--- src/rtl/tf_call_pkg.sv ---
// Shared types and constants for the task/function call responder.
//   fid_e    : routine selector (SUM, DOUBLE, NO_ARGS, TASK1)
//   kind_e   : call context of the initiator
//   status_e : response status code
//   ARITY    : expected argument count per routine
//   is_task  : true for routines with task (statement-only) semantics
package tf_call_pkg;

  typedef enum logic [1:0] {
    FID_SUM     = 2'd0,
    FID_DOUBLE  = 2'd1,
    FID_NO_ARGS = 2'd2,
    FID_TASK1   = 2'd3
  } fid_e;

  typedef enum logic [1:0] {
    KIND_EXPR      = 2'd0,
    KIND_STMT      = 2'd1,
    KIND_VOID_CAST = 2'd2,
    KIND_RSVD      = 2'd3
  } kind_e;

  typedef enum logic [1:0] {
    ST_OK        = 2'd0,
    ST_ERR_ARITY = 2'd1,
    ST_ERR_CTX   = 2'd2
  } status_e;

  // Indexed by fid: SUM, DOUBLE, NO_ARGS, TASK1.
  localparam logic [1:0] ARITY [4] = '{2'd2, 2'd1, 2'd0, 2'd1};

  function automatic logic is_task(input fid_e fid);
    return fid == FID_TASK1;
  endfunction

endpackage

--- src/rtl/tf_call_exec.sv ---
// Combinational executor: arity/context checks and routine result.
//   fid_i, kind_i, nargs_i : latched call descriptor
//   a0_i, a1_i             : first two argument slots
//   result_o               : routine result (0 on error or discard)
//   status_o               : OK / ERR_ARITY / ERR_CTX
module tf_call_exec
  import tf_call_pkg::*;
#(
  parameter int unsigned DATA_W = 8
) (
  input  fid_e              fid_i,
  input  kind_e             kind_i,
  input  logic [1:0]        nargs_i,
  input  logic [DATA_W-1:0] a0_i,
  input  logic [DATA_W-1:0] a1_i,
  output logic [DATA_W-1:0] result_o,
  output status_e           status_o
);

  logic              is_stmt;
  logic              arity_ok;
  logic [DATA_W-1:0] value;

  // Reserved context behaves as a statement call.
  assign is_stmt  = (kind_i == KIND_STMT) || (kind_i == KIND_RSVD);
  assign arity_ok = (nargs_i == ARITY[fid_i]);

  // Raw routine value, before any error or discard masking.
  always_comb begin
    value = '0;
    case (fid_i)
      FID_SUM:     value = a0_i + a1_i;
      // 4-bit wrap: only a0[2:0] survive the shift into a nibble.
      FID_DOUBLE:  value = DATA_W'({a0_i[2:0], 1'b0});
      FID_NO_ARGS: value = DATA_W'(1);
      FID_TASK1:   value = a0_i << 1;
      default:     value = '0;
    endcase
  end

  // Arity error dominates; context only judged on a well-formed call.
  always_comb begin
    result_o = '0;
    status_o = ST_OK;
    if (!arity_ok) begin
      status_o = ST_ERR_ARITY;
    end else if (is_task(fid_i)) begin
      if (!is_stmt) status_o = ST_ERR_CTX;
      else          result_o = value;
    end else begin
      if (is_stmt)                       status_o = ST_ERR_CTX;
      else if (kind_i == KIND_EXPR)      result_o = value;
    end
  end

endmodule

--- src/rtl/tf_call_responder.sv ---
// Callee-side call responder: accepts a call request, collects its
// argument beats, executes the routine and returns one response beat.
//   clk, rst                       : clock, synchronous active-high reset
//   req_valid/req_ready            : call request handshake
//   req_fid, req_kind, req_nargs   : routine, context, argument count
//   arg_valid/arg_ready, arg_data  : argument beats
//   rsp_valid/rsp_ready            : response handshake
//   rsp_data, rsp_status           : result and status
module tf_call_responder
  import tf_call_pkg::*;
#(
  parameter int unsigned DATA_W = 8
) (
  input  logic              clk,
  input  logic              rst,
  input  logic              req_valid,
  output logic              req_ready,
  input  logic [1:0]        req_fid,
  input  logic [1:0]        req_kind,
  input  logic [1:0]        req_nargs,
  input  logic              arg_valid,
  output logic              arg_ready,
  input  logic [DATA_W-1:0] arg_data,
  output logic              rsp_valid,
  input  logic              rsp_ready,
  output logic [DATA_W-1:0] rsp_data,
  output logic [1:0]        rsp_status
);

  localparam logic [1:0] S_IDLE = 2'd0;
  localparam logic [1:0] S_ARGS = 2'd1;
  localparam logic [1:0] S_EXEC = 2'd2;
  localparam logic [1:0] S_RESP = 2'd3;

  logic [1:0]        state_q,      state_d;
  fid_e              fid_q,        fid_d;
  kind_e             kind_q,       kind_d;
  logic [1:0]        nargs_q,      nargs_d;
  logic [1:0]        cnt_q,        cnt_d;
  logic [DATA_W-1:0] a0_q,         a0_d;
  logic [DATA_W-1:0] a1_q,         a1_d;
  logic [DATA_W-1:0] rsp_data_q,   rsp_data_d;
  logic [1:0]        rsp_status_q, rsp_status_d;

  logic [DATA_W-1:0] exec_result;
  status_e           exec_status;

  tf_call_exec #(.DATA_W(DATA_W)) u_exec (
    .fid_i    (fid_q),
    .kind_i   (kind_q),
    .nargs_i  (nargs_q),
    .a0_i     (a0_q),
    .a1_i     (a1_q),
    .result_o (exec_result),
    .status_o (exec_status)
  );

  // Handshake strobes decode from state only; rst gating keeps them quiet
  // during the reset cycle.
  assign req_ready  = !rst && (state_q == S_IDLE);
  assign arg_ready  = !rst && (state_q == S_ARGS);
  assign rsp_valid  = !rst && (state_q == S_RESP);
  assign rsp_data   = rsp_data_q;
  assign rsp_status = rsp_status_q;

  // Next-state and datapath update.
  always_comb begin
    state_d      = state_q;
    fid_d        = fid_q;
    kind_d       = kind_q;
    nargs_d      = nargs_q;
    cnt_d        = cnt_q;
    a0_d         = a0_q;
    a1_d         = a1_q;
    rsp_data_d   = rsp_data_q;
    rsp_status_d = rsp_status_q;
    case (state_q)
      S_IDLE: begin
        if (req_valid) begin
          fid_d   = fid_e'(req_fid);
          kind_d  = kind_e'(req_kind);
          nargs_d = req_nargs;
          cnt_d   = 2'd0;
          a0_d    = '0;
          a1_d    = '0;
          state_d = (req_nargs != 2'd0) ? S_ARGS : S_EXEC;
        end
      end
      S_ARGS: begin
        if (arg_valid) begin
          // A third beat is accepted but has no slot.
          if (cnt_q == 2'd0)      a0_d = arg_data;
          else if (cnt_q == 2'd1) a1_d = arg_data;
          cnt_d = cnt_q + 2'd1;
          if (cnt_q == nargs_q - 2'd1) state_d = S_EXEC;
        end
      end
      S_EXEC: begin
        rsp_data_d   = exec_result;
        rsp_status_d = 2'(exec_status);
        state_d      = S_RESP;
      end
      S_RESP: begin
        if (rsp_ready) state_d = S_IDLE;
      end
      default: state_d = S_IDLE;
    endcase
  end

  // State and datapath registers.
  always_ff @(posedge clk) begin
    if (rst) begin
      state_q      <= S_IDLE;
      fid_q        <= FID_SUM;
      kind_q       <= KIND_EXPR;
      nargs_q      <= 2'd0;
      cnt_q        <= 2'd0;
      a0_q         <= '0;
      a1_q         <= '0;
      rsp_data_q   <= '0;
      rsp_status_q <= 2'd0;
    end else begin
      state_q      <= state_d;
      fid_q        <= fid_d;
      kind_q       <= kind_d;
      nargs_q      <= nargs_d;
      cnt_q        <= cnt_d;
      a0_q         <= a0_d;
      a1_q         <= a1_d;
      rsp_data_q   <= rsp_data_d;
      rsp_status_q <= rsp_status_d;
    end
  end

endmodule

--- config.mk ---
export PLATFORM = asap7
export DESIGN_NAME = tf_call_responder
export DESIGN_NICKNAME = d
export VERILOG_FILES = /design/src/rtl/tf_call_pkg.sv /design/src/rtl/tf_call_exec.sv /design/src/rtl/tf_call_responder.sv
export SDC_FILE = /design/constraint.sdc
export NUM_CORES = 1
export LEC_CHECK = 0
export BUFFER_PORTS_ARGS = -buffer_cell BUFx2_ASAP7_75t_R
export CAP_MARGIN = 5
export CELL_PAD_IN_SITES_DETAIL_PLACEMENT = 1
export CELL_PAD_IN_SITES_GLOBAL_PLACEMENT = 1
export CORE_MARGIN = 1.5
export CORE_UTILIZATION = 46
export CORNER = WC
export CTS_BUF_LIST = BUFx16f_ASAP7_75t_R
export CTS_CLUSTER_DIAMETER = 20
export DETAILED_ROUTE_END_ITERATION = 7
export PLACE_DENSITY_LB_ADDON = 0.1
export RECOVER_POWER = 50
export SLEW_MARGIN = 15
export SYNTH_ARGS = -nofsm -noshare
export SYNTH_HDL_FRONTEND = slang
export SYNTH_SLANG_ARGS = --single-unit
--- constraint.sdc ---
# times in ps, capacitances in fF
create_clock -name clk -period 640 [get_ports clk]
set_input_delay 192 -clock clk [delete_from_list [all_inputs] [get_ports clk]]
set_output_delay 192 -clock clk [all_outputs]
set_load 1 [all_outputs]
==> impl_metrics.env, run 1 <==
export IMPL_via_count=2181
export IMPL_drv_cap=0
export IMPL_leakagePower_nw=440
export IMPL_final_nets=300
export IMPL_syn_nets=287
export IMPL_synthFlopType="DFFHQNx1"
export IMPL_ys_seq_area_frac=0.316
export IMPL_drive_above_1_share=0.364
export IMPL_start_kind="primary input"
export IMPL_finalCritPeriodShare=0.818
export IMPL_rows=31
export IMPL_hold_path_end="rsp_data[3]"
export IMPL_max_freq_ghz=1.91
export IMPL_clkTransAtPathRegs_ps=14
export IMPL_hold_viol_final=0
export IMPL_finalSetupViolCount=0
export IMPL_gr_total_overflow=0
export IMPL_powerDensity_nw_per_um2=6270
export IMPL_hold_path_class="reg -> reg"
export IMPL_max_slew_margin_rel=0.331
export IMPL_fin_crit_ps=523
export IMPL_rsz0062_at_grt="false"
export IMPL_synth_cells=267
export IMPL_diodes=0
export IMPL_worstPathMaxFanout=8
export IMPL_mostFrequentLayoutCells="DFFHQNx1, BUFx2, NAND2x1, AO21x1, AND3x1"
export IMPL_clk_latency_ps=55
export IMPL_postCtsSetupBuffers=0
export IMPL_gr_usage_all_layers=0.0574
export IMPL_viasPerCell=6.38
export IMPL_setup_ws_ps=117
export IMPL_rr_worst_depth=5
export IMPL_stdcell_count=342
export IMPL_crit_reg2reg_launch="state_q[1]"
export IMPL_drt_wl_total_um=599
export IMPL_yosys_warnings=1
export IMPL_netlist_area_um2=33.2
export IMPL_io_pins=32
export IMPL_wire_per_inst_um=1.75
export IMPL_die_w_um=11.5
export IMPL_hold_depth=2
export IMPL_end_kind="output port"
export IMPL_tns_ps=0
export IMPL_io_buffers=31
export IMPL_crit_type="in -> out"
export IMPL_cts_htree_levels=2
export IMPL_switching_share=0.319
export IMPL_die_h_um=11.5
export IMPL_syn_to_final_growth_pct=10.5
export IMPL_cts_resized=0
export IMPL_die_area_um2=132
export IMPL_synth_distinct_cells=41
export IMPL_place_ws_ps=112
export IMPL_synth_async_sr_flop_share=0
export IMPL_grt_pass1_vias=2117
export IMPL_grt_pass1_wl_mm=1.00
export IMPL_dr_pass1_iters=4
export IMPL_cts_root_buf="BUFx16f"
export IMPL_coreArea_um2=71.0
export IMPL_cts_tree="built"
export IMPL_clock_skew_ps=2.68
export IMPL_cts_buffer_depth=2
export IMPL_power_internal_mw=0.156
export IMPL_start_util=0.468
export IMPL_numCtsBuffers=5
export IMPL_r2r_slack_ps=156
export IMPL_p_clk_frac=0.278
export IMPL_pwr_share_comb=0.361
export IMPL_status="complete, no violations"
export IMPL_synth_area_per_cell_um2=0.124
export IMPL_sequentialPowerShare=0.361
export IMPL_drc=0
export IMPL_hpwl_um=451
export IMPL_cts_sinks=36
export IMPL_cp_data_required_time_ps=448
export IMPL_placed_cells=335
export IMPL_drt_initial_drc_count=54
export IMPL_ir_drop_v=0.00159
export IMPL_rr_endpoint="a1_q[3]"
export IMPL_switching_power_mw=0.0733
export IMPL_startpoint="rst"
export IMPL_synth_seq_cells=36
export IMPL_maxSlewViolCount=0
export IMPL_tightestPinTransition_ps=214
export IMPL_final_area_um2=36.7
export IMPL_final_common_cell="DFFHQNx1"
export IMPL_hold_buffers=0
export IMPL_ant_nets=0
export IMPL_place_area_um2=35.0
export IMPL_min_delay_start="rsp_data[3]"
export IMPL_place_gp_congestion=0.525
export IMPL_num_fill_cells=490
export IMPL_grt_max_degree=32
export IMPL_worst_ep_arrival_time_ps=331
==> per-layer routing <==
layer  share of wire  track usage  wire (um)  vias up
M1                 -            -          -      928
M2              0.44        0.132        261     1164
M3              0.46        0.107        274       66
M4             0.073       0.0232         44       23
M5             0.032       0.0190         19        0
M6                 0            0          0        0
M7                 0            0          0        -
==> cell usage after synthesis (all sizes together), types with 2 or more instances <==
master	instances	area [um2]
DFFHQN	36	10.5
AO21	28	2.45
NAND2	28	2.45
BUF	27	2.43
AND3	23	2.01
INV	22	0.977
AND2	15	1.37
OA211	12	1.40
OR3	9	0.787
XNOR2	9	1.46
NOR2	8	0.700
OA21	6	0.612
OA22	6	0.875
OR2	6	0.583
OAI22	5	0.729
AOI21	3	0.350
MAJ	3	0.394
OAI21	3	0.350
AO32	2	0.233
NOR3	2	0.321
XOR2	2	0.321
==> critical path, stage by stage <==
cell    delay [ps]
BUFx2           44
INVx1           27
AND3x1          38
BUFx2           29
==> flip-flops by register name (all words and copies together), names as in the netlist <==
name,flops
a0_q,8
a1_q,8
cnt_q,2
fid_q,2
kind_q,2
nargs_q,2
rsp_data,8
rsp_status,2
state_q,2
==> cell type report <==
type,count,area [um2],share of cell area
multi-input cells,182,19.3,0.526
flip-flops and latches,36,10.5,0.286
repair buffers,33,2.41,0.0655
well taps,62,1.81,0.0492
clock buffers,5,1.60,0.0437
inverters,22,0.977,0.0266
clock inverters,2,0.117,0.00318
==> through the flow <==
step,hold slack (ps),total power [mW],util
finish,99.4,0.230,0.517
global route,106,0.239,0.517
CTS,101,0.232,0.517
detailed placement,101,0.167,0.493
global placement,99.6,0.167,0.493
floorplan,94.5,0.163,-
==> power by group through the flow <==
stage / Clock, mW / Sequential [mW] / Combinational (mW)
floorplan: 0 / 0.0776 / 0.0856
global placement: 0 / 0.0843 / 0.0823
detailed placement: 0 / 0.0844 / 0.0831
CTS: 0.0650 / 0.0832 / 0.0836
global route: 0.0671 / 0.0843 / 0.0879
finish: 0.0640 / 0.0830 / 0.0831
==> how the worst max path moves through the flow <==
stage | to | slack [ps] | depth (start not counted)
finish | arg_ready | 117 | 4
global route | arg_ready | 106 | 4
CTS | arg_ready | 114 | 4
detailed placement | a1_q[3] | 112 | 6
global placement | arg_ready | 115 | 4
floorplan | arg_ready | 117 | 4
==> logic make-up (layout without fill, tap and decap cells) <==
group	count (synthesis)	after routing	synth area share
adders and majority gates	4	4	0.0180
AOI/OAI and AO/OA	72	72	0.248
buffers and inverters	49	62	0.103
xor gates and xnor gates	11	11	0.0536
DFF	36	36	0.316
and+or+nand+nor	95	95	0.261
Note: power is estimated with default switching activity, not from simulation.
==> inputs of run 2 (changes only) <==
- clock period: 640 -> 540 ps (I/O delays scaled with it)
==> run 2 against run 1 <==
  * Via count increased by 3.2%
  * Combinational power increased by 19%
  * Non-clock buffer count rose by 3
  * Critical path type unchanged
  * Sequential share of layout area down 0.45 points
  * Worst hold slack improved by 3.8 ps
  * Largest power group is now registers
  * Die area did not move
==> impl_metrics.env, run 2 (synthesis gave the netlist of run 1 again) <==
export IMPL_status="complete, no violations"
export IMPL_postCtsSetupBuffers=0
export IMPL_stdcell_count=346
export IMPL_syn_to_final_growth_pct=12.3
export IMPL_ant_nets=0
export IMPL_clkTransAtPathRegs_ps=15
export IMPL_wire_per_inst_um=1.82
export IMPL_start_kind="primary input"
export IMPL_via_count=2250
export IMPL_gr_usage_all_layers=0.0580
export IMPL_hold_depth=2
export IMPL_coreArea_um2=71.0
export IMPL_drt_initial_drc_count=64
export IMPL_critPathMostFrequentCell="BUFx2"
export IMPL_start_util=0.468
export IMPL_final_common_cell="DFFHQNx1"
export IMPL_diodes=0
export IMPL_dr_wl_m4_um=32
export IMPL_place_gp_congestion=0.541
export IMPL_tns_ps=0
export IMPL_cts_sinks=36
export IMPL_grt_pass1_vias=2205
export IMPL_ir_drop_v=0.00184
export IMPL_die_w_um=11.5
export IMPL_numCtsBuffers=5
export IMPL_mostFrequentLayoutCells="DFFHQNx1, BUFx2, NAND2x1, AO21x1, AND3x1"
export IMPL_cts_buffer_depth=2
export IMPL_grt_max_degree=32
export IMPL_powerDensity_nw_per_um2=7680
export IMPL_drt_wl_total_um=629
export IMPL_cts_root_buf="BUFx16f"
export IMPL_leakagePower_nw=451
export IMPL_rsz0062_at_grt="false"
export IMPL_cts_tree="built"
export IMPL_cpPeakStageDelay_ps=52
export IMPL_drv_cap=0
export IMPL_placed_cells=338
export IMPL_cts_htree_levels=2
export IMPL_final_nets=303
export IMPL_max_slew_margin_rel=0.468
export IMPL_crit_type="in -> out"
export IMPL_hold_path_class="reg -> reg"
export IMPL_rows=31
export IMPL_clock_skew_ps=2.87
export IMPL_end_kind="output port"
export IMPL_power_total_mw=0.286
export IMPL_worstPathMaxFanout=8
export IMPL_finalCritPeriodShare=0.862
export IMPL_io_pins=32
export IMPL_gr_total_overflow=0
export IMPL_worst_ep_arrival_time_ps=303
export IMPL_hold_buffers=0
export IMPL_dr_wl_m3_um=288
export IMPL_grt_pass1_wl_mm=1.03
export IMPL_die_h_um=11.5
export IMPL_clk_latency_ps=55
export IMPL_hpwl_um=460
export IMPL_dr_pass1_iters=3
export IMPL_cts_resized=0
export IMPL_drc=0
export IMPL_rr_worst_depth=8
export IMPL_tightestPinTransition_ps=170
export IMPL_viasPerCell=6.50
export IMPL_drive_above_1_share=0.373
export IMPL_io_buffers=31
export IMPL_hold_viol_final=0
export IMPL_utilization=0.526
export IMPL_cp_data_required_time_ps=378
export IMPL_maxSlewViolCount=0
export IMPL_fin_crit_ps=465
export IMPL_cpMaxStageDelayCell="OR3x1"
export IMPL_path_cells="BUFx2 -> OR3x1 -> INVx1 -> BUFx2"
export IMPL_max_freq_ghz=2.15
export IMPL_die_area_um2=132
export IMPL_finalSetupViolCount=0
export IMPL_wl_m2_um=286
[run 2: per-stage QoR]
stage / hold WS [ps] / worst slack [ps] / instance area, um2
floorplan: 94.5 / 74.3 / 33.2
global placement: 99.9 / 77.8 / 35.2
detailed placement: 103 / 74.6 / 35.2
CTS: 103 / 74.5 / 37.3
global route: 106 / 65.3 / 37.3
finish: 103 / 74.7 / 37.3
[run 2: per-layer routing]
metal	global-route usage	up-vias	share of wire
M4	0.0187	24	0.051
M3	0.112	72	0.46
M5	0.0187	0	0.035
M1	-	934	-
M6	0	0	0
M7	0	-	0
M2	0.134	1220	0.45
[run 2: power breakdown]
part | switching [mW] | internal [mW]
Combinational | 0.0445 | 0.0541
Clock | 0.0279 | 0.0607
Sequential | 0.0180 | 0.0809
[run 2: worst max-delay path, delay by kind of cell]
family / cells / cell delay (ps)
buffers and inverters: 3 / 88
and+or+nand+nor: 1 / 52
[run 2: worst paths after layout]
path | slack (ps) | end | from
setup / recovery | 75 | rsp_valid | rst
setup reg to reg | 84 | rsp_data[4] | a0_q[0]
hold reg to reg | 103 | rsp_data[4] | rsp_data[4]
hold / removal | 103 | rsp_data[4] | rsp_data[4]
[run 2: area by class of cell]
| cell class | count | area (um2) |
|---|---|---|
| Multi-Input combinational cell | 182 | 19.3 |
| Sequential cell | 36 | 10.5 |
| Timing Repair Buffer | 36 | 2.65 |
| Fill cell | 518 | 33.7 |
| Inverter | 22 | 0.977 |
| Tap cell | 62 | 1.81 |
| Clock buffer | 6 | 1.92 |
| Clock inverter | 2 | 0.131 |
==> inputs of run 3 (changes only) <==
- CORE_MARGIN: 1.5 -> 1
==> run 3 against run 2 <==
  * Die area shrank 17%
  * Core utilization shrank 0.14 points
  * Sequential power is essentially flat
  * Setup slack gained 2.5 ps
  * Critical path depth is the same
  * Clock skew grew 0.20 ps
  * First-iteration DRC count shrank 31%
  * Combinational power is essentially flat
  * Critical endpoint unchanged
  * Largest cell class unchanged
==> impl_metrics.env, run 3 (synthesis gave the netlist of run 1 again) <==
export IMPL_drt_initial_drc_count=44
export IMPL_start_kind="primary input"
export IMPL_fin_crit_ps=463
export IMPL_finalSetupViolCount=0
export IMPL_max_freq_ghz=2.16
export IMPL_hpwl_um=439
export IMPL_rows=31
export IMPL_rsz0062_at_grt="false"
export IMPL_viasPerCell=6.61
export IMPL_powerDensity_nw_per_um2=7390
export IMPL_end_kind="output port"
export IMPL_start_util=0.471
export IMPL_crit_type="in -> out"
export IMPL_grt_max_degree=32
export IMPL_grt_pass1_vias=2191
export IMPL_final_nets=303
export IMPL_drt_wl_total_um=588
export IMPL_r2r_slack_ps=81
export IMPL_dr_wl_m4_um=34
export IMPL_gr_total_overflow=0
export IMPL_die_area_um2=110
export IMPL_drv_cap=0
export IMPL_drc=0
export IMPL_finalCritPeriodShare=0.857
export IMPL_critPathMostFrequentCell="BUFx2"
export IMPL_cts_tree="built"
export IMPL_diodes=0
export IMPL_maxSlewViolCount=0
export IMPL_rr_worst_depth=8
export IMPL_cts_root_buf="BUFx16f"
export IMPL_clkTransAtPathRegs_ps=15
export IMPL_io_pins=32
export IMPL_cpMaxStageDelayCell="OR3x1"
export IMPL_tns_ps=0
export IMPL_hold_depth=2
export IMPL_p_clk_frac=0.278
export IMPL_cp_num_buf_inv=3
export IMPL_final_common_cell="DFFHQNx1"
export IMPL_tightestPinTransition_ps=163
export IMPL_cpPeakStageDelay_ps=51
export IMPL_place_gp_congestion=0.553
export IMPL_switching_share=0.319
export IMPL_sequentialPowerShare=0.361
export IMPL_power_internal_mw=0.186
export IMPL_hold_path_end="a1_q[7]"
export IMPL_cts_sinks=36
export IMPL_syn_to_final_growth_pct=11.3
export IMPL_die_h_um=10.5
export IMPL_grt_pass1_wl_um=988
export IMPL_ant_nets=0
export IMPL_io_buffers=31
export IMPL_drive_above_1_share=0.371
export IMPL_via_count=2280
export IMPL_wire_per_inst_um=1.70
export IMPL_pwr_share_comb=0.361
export IMPL_wl_m2_um=264
export IMPL_status="complete, no violations"
export IMPL_worst_ep_arrival_time_ps=301
export IMPL_cp_data_required_time_ps=378
export IMPL_hold_viol_final=0
export IMPL_ir_drop_v=0.00232
export IMPL_hold_path_class="reg -> reg"
export IMPL_holdWs_ps=101
export IMPL_numCtsBuffers=5
export IMPL_clk_latency_ps=55
export IMPL_rr_endpoint="rsp_data[6]"
export IMPL_critPathTopFamily="buffers and inverters"
export IMPL_cts_htree_levels=2
export IMPL_dr_wl_m3_um=267
export IMPL_worstPathMaxFanout=8
export IMPL_cts_buffer_depth=2
export IMPL_min_delay_start="a1_q[7]"
export IMPL_switching_power_mw=0.0872
export IMPL_hold_buffers=0
export IMPL_leakagePower_nw=444
export IMPL_max_slew_margin_rel=0.490
export IMPL_gr_usage_all_layers=0.0689
export IMPL_clock_skew_ps=3.06
export IMPL_mostFrequentLayoutCells="DFFHQNx1, BUFx2, NAND2x1, AO21x1, AND3x1"
export IMPL_coreArea_um2=70.5
export IMPL_path_cells="BUFx2 -> OR3x1 -> INVx1 -> BUFx2"
export IMPL_place_area_um2=35.2
export IMPL_postCtsSetupBuffers=0
export IMPL_die_w_um=10.5
export IMPL_cts_resized=0
export IMPL_power_total_mw=0.273
export IMPL_dr_pass1_iters=2
export IMPL_final_area_um2=37.0
export IMPL_crit_reg2reg_launch="a0_q[0]"
-- run 3: changes by cell type in the layout (fill, tap and decap cells not counted) --
cell     change
INVx3        -1
BUFx16f      -1
INVx2        +1
-- run 3: power groups by stage --
| stage | registers, mW | clock network, mW | logic (mW) |
|---|---|---|---|
| floorplan | 0.0920 | 0 | 0.101 |
| global placement | 0.100 | 0 | 0.0980 |
| detailed placement | 0.100 | 0 | 0.0986 |
| CTS | 0.0990 | 0.0768 | 0.0991 |
| global route | 0.100 | 0.0794 | 0.104 |
| finish | 0.0987 | 0.0759 | 0.0986 |
-- run 3: final cells by class --
| class | count | area [um2] |
|---|---|---|
| multi-input cells | 182 | 19.3 |
| inverters | 22 | 0.977 |
| clock inverters | 2 | 0.117 |
| repair buffers | 36 | 2.65 |
| fillers | 505 | 33.5 |
| flip-flops and latches | 36 | 10.5 |
| well taps | 62 | 1.81 |
| clock buffers | 5 | 1.60 |
-- run 3: tightest hold or removal path, delay by kind of cell (launching register included) --
kind | cells | cell delay (ps)
flops | 1 | 80
simple gates | 2 | 40
-- run 3: stage by stage --
stage	util	std cells	worst slack (ps)
after CTS	0.524	345	75.7
after floorplan	-	267	74.3
after global placement	0.500	338	78.7
after detailed placement	0.500	338	75.9
final	0.524	345	77.3
after global routing	0.524	345	61.1
-- run 3: how the worst max path moves through the flow --
stage / start / to / slack, ps / depth (start not counted)
after floorplan: a0_q[0] / rsp_data[6] / 74 / 9
after global placement: rst / rsp_valid / 79 / 4
after detailed placement: rst / rsp_valid / 76 / 4
after CTS: rst / rsp_valid / 76 / 4
after global routing: a0_q[0] / rsp_data[4] / 61 / 8
final: rst / rsp_valid / 77 / 4
-- run 3: layer usage --
metal | up-vias | track usage | share of wire
M7 | - | 0 | 0
M6 | 0 | 0 | 0
M5 | 0 | 0.0260 | 0.036
M4 | 20 | 0.0231 | 0.058
M3 | 73 | 0.128 | 0.45
M2 | 1253 | 0.160 | 0.45
M1 | 934 | - | -
